## src/rtl/dual_issue_iq.sv

```systemverilog
// dual_issue_iq -- two-wide in-order instruction queue.
//
// A single circular buffer shared by two enqueue lanes and two dequeue lanes.
// Enqueued words are compacted, so there are never holes in the buffer. The
// head two entries are presented show-ahead, straight from registered storage.
//
// Ports
//   clk, rst_n                    clock, synchronous active-low reset
//   flush                         drop every queued entry
//   instruction_1/_val_1          older enqueue word {type,dest,src1,src0}
//   instruction_2/_val_2          younger enqueue word, same layout
//   enq_ready                     at least two free entries this cycle
//   inst_1_fetch / inst_2_fetch   consumer takes head / head+1
//   inst_1_* / inst_2_*           head / head+1 entry and its valid
//   occupancy                     entries held
//   empty, almost_full, overflow  status; overflow is sticky until reset
module dual_issue_iq #(
  parameter int INS_PART_WID = 4,
  parameter int QUEUE_DEPTH  = 32,
  parameter int AFULL_THRESH = 28,
  localparam int PTR_WIDTH   = $clog2(QUEUE_DEPTH)
) (
  input  logic                      clk,
  input  logic                      rst_n,
  input  logic                      flush,
  input  logic [INS_PART_WID*4-1:0] instruction_1,
  input  logic                      instruction_val_1,
  input  logic [INS_PART_WID*4-1:0] instruction_2,
  input  logic                      instruction_val_2,
  output logic                      enq_ready,
  input  logic                      inst_1_fetch,
  input  logic                      inst_2_fetch,
  output logic                      inst_1_valid,
  output logic [INS_PART_WID-1:0]   inst_1_type,
  output logic [INS_PART_WID-1:0]   inst_1_dest,
  output logic [INS_PART_WID-1:0]   inst_1_src0,
  output logic [INS_PART_WID-1:0]   inst_1_src1,
  output logic                      inst_2_valid,
  output logic [INS_PART_WID-1:0]   inst_2_type,
  output logic [INS_PART_WID-1:0]   inst_2_dest,
  output logic [INS_PART_WID-1:0]   inst_2_src0,
  output logic [INS_PART_WID-1:0]   inst_2_src1,
  output logic [PTR_WIDTH:0]        occupancy,
  output logic                      empty,
  output logic                      almost_full,
  output logic                      overflow
);

  localparam int INS_WID = INS_PART_WID * 4;
  localparam int W       = INS_PART_WID;

  typedef logic [PTR_WIDTH-1:0] ptr_t;
  typedef logic [PTR_WIDTH:0]   occ_t;

  logic [INS_WID-1:0] mem_q [QUEUE_DEPTH];

  ptr_t wr_ptr_q, wr_ptr_d;
  ptr_t rd_ptr_q, rd_ptr_d;
  occ_t occ_q, occ_d;
  logic overflow_q, overflow_d;

  logic               we0, we1;
  ptr_t               wa0, wa1;
  logic [INS_WID-1:0] wd0, wd1;
  occ_t               n_enq, n_deq;
  ptr_t               rd_ptr_p1;
  logic [INS_WID-1:0] head0, head1;

  // Ready is judged on current occupancy only; a same-cycle dequeue earns no credit.
  assign enq_ready    = (occ_q <= occ_t'(QUEUE_DEPTH - 2));
  assign inst_1_valid = (occ_q >= occ_t'(1));
  assign inst_2_valid = (occ_q >= occ_t'(2));
  assign empty        = (occ_q == '0);
  assign almost_full  = (occ_q >= occ_t'(AFULL_THRESH));
  assign occupancy    = occ_q;
  assign overflow     = overflow_q;

  assign rd_ptr_p1 = rd_ptr_q + ptr_t'(1);
  assign head0     = mem_q[rd_ptr_q];
  assign head1     = mem_q[rd_ptr_p1];

  assign inst_1_type = head0[4*W-1:3*W];
  assign inst_1_dest = head0[3*W-1:2*W];
  assign inst_1_src1 = head0[2*W-1:W];
  assign inst_1_src0 = head0[W-1:0];
  assign inst_2_type = head1[4*W-1:3*W];
  assign inst_2_dest = head1[3*W-1:2*W];
  assign inst_2_src1 = head1[2*W-1:W];
  assign inst_2_src0 = head1[W-1:0];

  always_comb begin
    wr_ptr_d   = wr_ptr_q;
    rd_ptr_d   = rd_ptr_q;
    occ_d      = occ_q;
    overflow_d = overflow_q;
    we0        = 1'b0;
    we1        = 1'b0;
    wa0        = wr_ptr_q;
    wa1        = wr_ptr_q + ptr_t'(1);
    wd0        = instruction_1;
    wd1        = instruction_2;
    n_enq      = '0;
    n_deq      = '0;

    if (flush) begin
      wr_ptr_d = '0;
      rd_ptr_d = '0;
      occ_d    = '0;
    end else begin
      if (enq_ready) begin
        if (instruction_val_1 && instruction_val_2) begin
          we0   = 1'b1;
          we1   = 1'b1;
          n_enq = occ_t'(2);
        end else if (instruction_val_1) begin
          we0   = 1'b1;
          n_enq = occ_t'(1);
        end else if (instruction_val_2) begin
          // A lone younger word slides into the older slot so no hole is left.
          we0   = 1'b1;
          wd0   = instruction_2;
          n_enq = occ_t'(1);
        end
      end else if (instruction_val_1 || instruction_val_2) begin
        overflow_d = 1'b1;
      end

      // Lane 2 can only issue alongside lane 1 to keep issue in order.
      if (inst_1_fetch && inst_1_valid) begin
        n_deq = (inst_2_fetch && inst_2_valid) ? occ_t'(2) : occ_t'(1);
      end

      wr_ptr_d = wr_ptr_q + ptr_t'(n_enq);
      rd_ptr_d = rd_ptr_q + ptr_t'(n_deq);
      occ_d    = occ_q + n_enq - n_deq;
    end
  end

  always_ff @(posedge clk) begin
    if (!rst_n) begin
      wr_ptr_q   <= '0;
      rd_ptr_q   <= '0;
      occ_q      <= '0;
      overflow_q <= 1'b0;
    end else begin
      wr_ptr_q   <= wr_ptr_d;
      rd_ptr_q   <= rd_ptr_d;
      occ_q      <= occ_d;
      overflow_q <= overflow_d;
    end
  end

  // Storage carries no reset; the valid flags alone say what is meaningful.
  always_ff @(posedge clk) begin
    if (we0) mem_q[wa0] <= wd0;
    if (we1) mem_q[wa1] <= wd1;
  end

endmodule

```

## config.mk

```make
export PLATFORM = ihp-sg13g2
export DESIGN_NAME = dual_issue_iq
export DESIGN_NICKNAME = d
export VERILOG_FILES = /design/src/rtl/dual_issue_iq.sv
export SDC_FILE = /design/constraint.sdc
export NUM_CORES = 1
export LEC_CHECK = 0
export BUFFER_PORTS_ARGS = -buffer_cell sg13g2_buf_2
export CAP_MARGIN = 20
export CORE_MARGIN = 20
export CORE_UTILIZATION = 57
export DETAILED_ROUTE_END_ITERATION = 12
export GPL_ROUTABILITY_DRIVEN = 1
export HOLD_SLACK_MARGIN = 0.15
export PLACE_DENSITY = 0.82
export SLEW_MARGIN = 15
export SYNTH_ARGS = -nofsm -noshare
export SYNTH_HDL_FRONTEND = slang
export SYNTH_SLANG_ARGS = --single-unit
```

## constraint.sdc

```tcl
create_clock -name clk -period 1.65 [get_ports clk]
set_input_delay 0.4125 -clock clk [delete_from_list [all_inputs] [get_ports clk]]
set_output_delay 0.4125 -clock clk [all_outputs]
set_load 0.005 [all_outputs]
```

==> results of run 1 <==
[through the flow]
stage	utilization (%)	cell area, sq um	setup TNS [ns]
2_1_floorplan	-	64600	-0.569
3_3_place_gp	67.2	70300	-56.30
3_5_place_dp	67.2	70300	-78.26
4_1_cts	75.7	79200	-44.94
5_1_grt	80.1	83800	-170.97
6_report	80.1	83800	-146.33
[final timing paths]
path	end	slack [ns]	cells past startpoint
setup / recovery	inst_2_type[2]	-0.94	11
setup reg to reg	mem_q[7][7]	-0.46	13
hold reg to reg	overflow	0.30	2
hold / removal	overflow	0.24	2
[timing repair]
| item | CTS | global route |
|---|---|---|
| setup buffers | 161 | 184 |
| pin swaps | 92 | 143 |
| gates resized for setup | 396 | 422 |
| setup endpoints to repair | 491 | 554 |
[per-layer routing]
| layer | global-route usage (%) | share of wire [%] |
|---|---|---|
| Metal2 | 52.2 | 32 |
| Metal3 | 31.0 | 35 |
| Metal4 | 11.1 | 28 |
| Metal5 | 0.498 | 4.1 |
[kinds of logic after synthesis]
kind of cell / Yosys count / share of synthesized area (%)
AOI/OAI and AO/OA: 928 / 16.4
buffers and inverters: 797 / 12.9
DFF: 529 / 42.7
and+or+nand+nor: 406 / 5.67
muxes: 393 / 21.8
xor gates and xnor gates: 22 / 0.526
other: 1 / 0.0120
[layout make-up]
class,instances,area share [%]
Timing Repair Buffer,1196,23.9
Clock inverter,1,0.00649
Clock buffer,98,5.30
Multi-Input combinational cell,1749,33.0
Inverter,361,2.36
Sequential cell,529,30.9
Tie cell,529,4.58
[worst reg2reg max path, stage delays in order (launching register included)]
cell	delay (ns)
dfrbpq_1	0.19
and2_1	0.10
a21o_2	0.18
buf_8	0.09
inv_8	0.03
buf_8	0.07
buf_16	0.07
buf_1	0.13
nand3_1	0.17
buf_4	0.15
nor2b_1	0.21
or2_1	0.25
buf_1	0.18
o21ai_1	0.15
[registers in the layout, indices dropped and copies added (netlist names)]
signal	flops
wa0	5
occupancy	6
mem_q	512
overflow	1
rd_ptr_q	5
[power groups by stage]
stage	logic, W	clock network (W)	registers, W
3_5_place_dp	0.00447	0	0.0189
6_report	0.00653	0.0136	0.0192
5_1_grt	0.00656	0.0136	0.0191
4_1_cts	0.00505	0.0128	0.0188
3_3_place_gp	0.00430	0	0.0188
2_1_floorplan	0.00298	0	0.0185
[cell usage in the layout, fill, tap and decap left out, drive strengths merged, types with 10 or more instances in the layout]
master / count
a21o: 16
a21oi: 56
a221oi: 143
a22oi: 345
buf: 1294
dfrbpq: 529
inv: 362
mux2: 88
mux4: 305
nand2: 55
nand3: 10
nor2: 208
nor2b: 15
nor3: 62
o21ai: 368
or2: 31
tiehi: 529
xnor2: 13
==> results.json, run 1 <==
{
  "ios": 83,
  "grt_max_degree": 17,
  "wl_per_cell_um": 64.2,
  "holdWs_ns": 0.238,
  "power_frac_comb_pct": 16.6,
  "clkSinkCount": 529,
  "hpwl_mm": 132,
  "die_x_um": 366,
  "startpoint": "rd_ptr_q[0]",
  "rsz0062_at_grt": "yes",
  "htree_levels": 4,
  "fin_nets": 4489,
  "multi_input_area_sq_um": 27600,
  "clk_latency_ns": 0.35,
  "gr-usage-all-layers_pct": 22.9,
  "violations": "max-fanout violations, negative setup slack",
  "drtIter0Drc": 9432,
  "status": "finished, violations left",
  "cts_buffers": 84,
  "worst_pin_slew_ns": 0.398,
  "p_seq_share_pct": 48.8,
  "yosys-top-cells-area": "dfrbpq_1, mux4_1, a22oi_1",
  "die_y_um": 366,
  "cp.arrival_ns": 2.18,
  "placeableCoreArea_sq_um": 105000,
  "min_path_type": "in -> reg",
  "fill_cells": 2420,
  "avgSynthCellArea_sq_um": 19.7,
  "p_sw_w": 0.00950,
  "layout-drive-gt1-share_pct": 25.1,
  "endpoint_kind": "output port",
  "p_int_w": 0.0298,
  "clock.fmax_mhz": 386,
  "dpl_worst_slack_ns": -0.499,
  "yosys-top-cells-count": "dfrbpq_1, o21ai_1, inv_1",
  "path_clk_slew_ns": 0.03,
  "row_count": 85,
  "drt-total-wl_mm": 286,
  "p_leak_nw": 2490,
  "ir_drop_mv": 8.02,
  "finalClockSkew_ns": 0.0181,
  "maxCapViolCount": 0,
  "path_buf_inv": 4,
  "worst_slack_ns": -0.939,
  "slew_viol_final": 0,
  "grt_pass1_wl_mm": 337,
  "path_cells": "buf_8 > buf_8 > nand4_1 > xor2_1 > buf_8 > a221oi_1 > a21o_1 > o21ai_1 > o21ai_1 > o21ai_1 > buf_2",
  "antenna_left": 0,
  "area_growth_pct": 38.2,
  "synth.top_cell.area_share_pct": 42.7,
  "drv_fanout": 1,
  "grt_pass1_vias": 36100,
  "yosysWarnings": 1,
  "syn_inst": 3076,
  "grt_overflow": 0,
  "synth_most_common_cell": "dfrbpq_1",
  "die_area_sq_um": 134000,
  "synth_cell_types": 37,
  "dr.pass1.iters": 6,
  "cp.required_ns": 1.24,
  "synth-main-ff-cell": "dfrbpq_1",
  "cts-root-buf": "buf_16",
  "wl_metal4_mm": 81.3,
  "timing.final.hold_violations": 0,
  "diodes": 0,
  "syn-cell-area_sq_um": 60700,
  "antenna_found_initial": 0,
  "vias": 43000,
  "slowest_delay_ns": 0.22,
  "tap_cells": 0,
  "power_density_nw_per_um2": 468,
  "drt-metal2-wl_mm": 92.6,
  "place.gp.congestion": 0.548,
  "crit_type": "reg -> out",
  "setup_viol": 553,
  "io_buffers": 82,
  "startpoint_type": "register",
  "fin_crit_ns": 2.59,
  "worst_path_max_delay_cell": "nand4_1",
  "finalPower_w": 0.0393,
  "yosysSeqAreaShare_pct": 42.7,
  "power_frac_clock_pct": 34.5,
  "ys_ff_latch": 529,
  "crit_fanout": 6,
  "synth_area_leader_cell": "dfrbpq_1",
  "crit_family": "compound AO/OA/AOI/OAI gates",
  "metal3WireLength_mm": 101,
  "regArea_sq_um": 25900,
  "timing.rr.start": "occupancy[0]",
  "stdcell_count": 4463,
  "finalCritPeriodShare_pct": 157,
  "switching_share_pct": 24.2,
  "min-delay-start": "rst_n",
  "place_inst": 4065,
  "start_util_pct": 57.9,
  "cts_max_path_buffers": 3,
  "avgViaCountPerCell": 9.63,
  "slew_headroom_pct": 84.1,
  "cts_tree": "done",
  "hold_buffers": 0,
  "drc": 0
}
(Power assumes the default switching activity.)
==> inputs of run 2 (changes only) <==
BUFFER_PORTS_ARGS = -buffer_cell sg13g2_buf_4   (was -buffer_cell sg13g2_buf_2)
HOLD_SLACK_MARGIN = 0.03   (was 0.15)
==> results.json, run 2 (synthesis results as in run 1) <==
{
  "design_area_sq_um": 84400,
  "post_dp_cell_area_sq_um": 71400,
  "min_path_type": "in -> reg",
  "finalCritPeriodShare_pct": 161,
  "hold_end": "overflow",
  "wl_per_cell_um": 65.0,
  "holdWs_ns": 0.243,
  "ios": 83,
  "wl_metal4_mm": 78.6,
  "min_path_cells": 2,
  "crit_type": "reg -> out",
  "drt-total-wl_mm": 289,
  "min-delay-start": "rst_n",
  "start_util_pct": 57.9,
  "worst_path_max_delay_cell": "xor2_1",
  "finalClockSkew_ns": 0.0212,
  "antenna_found_initial": 0,
  "path_cells": "buf_8 > nand4_1 > xor2_1 > buf_8 > a221oi_1 > a21o_1 > o21ai_1 > o21ai_1 > o21ai_1 > buf_2 > buf_8",
  "grt_max_degree": 17,
  "grt_pass1_wl_mm": 335,
  "timing.final.hold_violations": 0,
  "worst_pin_slew_ns": 0.426,
  "cts_tree": "done",
  "fin_setup_tns_ns": -81.68,
  "clock.fmax_mhz": 376,
  "place.gp.congestion": 0.594,
  "cp.arrival_ns": 2.25,
  "fin_crit_ns": 2.66,
  "setup_viol": 544,
  "tap_cells": 0,
  "reg2reg_slack_ns": -0.37,
  "antenna_left": 0,
  "multi_input_area_sq_um": 27700,
  "timing.rr.start": "occupancy[0]",
  "crit_fanout": 4,
  "drv_fanout": 1,
  "drt-metal2-wl_mm": 93.4,
  "dpl_worst_slack_ns": -0.614,
  "status": "finished, violations left",
  "die_area_sq_um": 134000,
  "path_buf_inv": 4,
  "drc": 0,
  "regMostFlops": "mem_q",
  "layout-drive-gt1-share_pct": 25.7,
  "placeableCoreArea_sq_um": 105000,
  "cts-root-buf": "buf_16",
  "violations": "max-fanout violations, negative setup slack",
  "hold_buffers": 0,
  "slew_viol_final": 0,
  "worst_slack_ns": -1.01,
  "endpoint_kind": "output port",
  "area_growth_pct": 39.1,
  "cts_max_path_buffers": 3,
  "diodes": 0,
  "p_leak_nw": 2470,
  "rsz0062_at_grt": "yes",
  "ir_drop_mv": 9.89,
  "row_count": 85,
  "slowest_delay_ns": 0.29,
  "cts_buffers": 84,
  "largest_reg_flops": 512,
  "io_buffers": 82,
  "htree_levels": 4,
  "regArea_sq_um": 25900,
  "fill_cells": 2435,
  "metal3WireLength_mm": 104,
  "layout_commonest_cell": "tiehi",
  "grt_pass1_vias": 35600,
  "path_clk_slew_ns": 0.03,
  "vias": 42800,
  "hpwl_mm": 134,
  "layout_common_cells": "tiehi, dfrbpq_1, buf_1, buf_8, o21ai_1",
  "startpoint_type": "register",
  "reg2reg_to": "mem_q[22][15]",
  "maxCapViolCount": 0,
  "die_x_um": 366,
  "gr-usage-all-layers_pct": 22.9,
  "fin_nets": 4472,
  "die_y_um": 366,
  "power_density_nw_per_um2": 465,
  "crit_family": "compound AO/OA/AOI/OAI gates",
  "avgViaCountPerCell": 9.63,
  "slew_headroom_pct": 83.0,
  "clk_latency_ns": 0.36,
  "dr.pass1.iters": 7,
  "grt_overflow": 0,
  "drtIter0Drc": 8564,
  "cp.required_ns": 1.24,
  "clkSinkCount": 529,
  "worstRegToRegCells": 15
}
-- run 2: cell type report --
class | count | area share, %
Clock buffer | 98 | 5.27
Clock inverter | 1 | 0.00645
Inverter | 361 | 2.35
Multi-Input combinational cell | 1749 | 32.8
Sequential cell | 529 | 30.7
Tie cell | 529 | 4.55
Timing Repair Buffer | 1179 | 24.3
-- run 2: worst max-delay path by stage --
stage                      to         from  cells past startpoint  slack (ns)
6_report       inst_2_type[2]  rd_ptr_q[1]                     11       -1.01
5_1_grt        inst_2_type[2]  rd_ptr_q[1]                     11       -1.03
4_1_cts        inst_2_type[2]  rd_ptr_q[1]                     11       -0.72
3_5_place_dp   inst_1_src1[2]  rd_ptr_q[0]                      9       -0.61
3_3_place_gp   inst_2_type[2]  rd_ptr_q[1]                     11       -0.19
2_1_floorplan  inst_1_src0[0]  rd_ptr_q[1]                      7       -0.02
-- run 2: repair_timing --
item	in CTS	in global routing
pin swaps	92	123
setup endpoints to repair	418	551
resized for setup	438	405
setup buffers	121	185
-- run 2: power breakdown --
part | internal, W | switching, W | total, W
clock | 0.00863 | 0.00500 | 0.0136
sequential | 0.0180 | 0.00107 | 0.0191
combinational | 0.00312 | 0.00337 | 0.00650
-- run 2: per-layer routing --
metal	up-vias	GRT usage [%]	share of wire (%)
Metal5	-	1.08	4.4
Metal4	1681	11.1	27
Metal3	7870	31.5	36
Metal2	19000	50.8	32
Metal1	14200	-	-
-- run 2: stage by stage --
stage          power (W)  cells  utilization [%]
4_1_cts           0.0369   4290             76.6
3_5_place_dp      0.0233   4080             68.2
6_report          0.0392   4446             80.6
2_1_floorplan     0.0215   3604                -
3_3_place_gp      0.0231   4078             68.2
5_1_grt           0.0393   4446             80.6
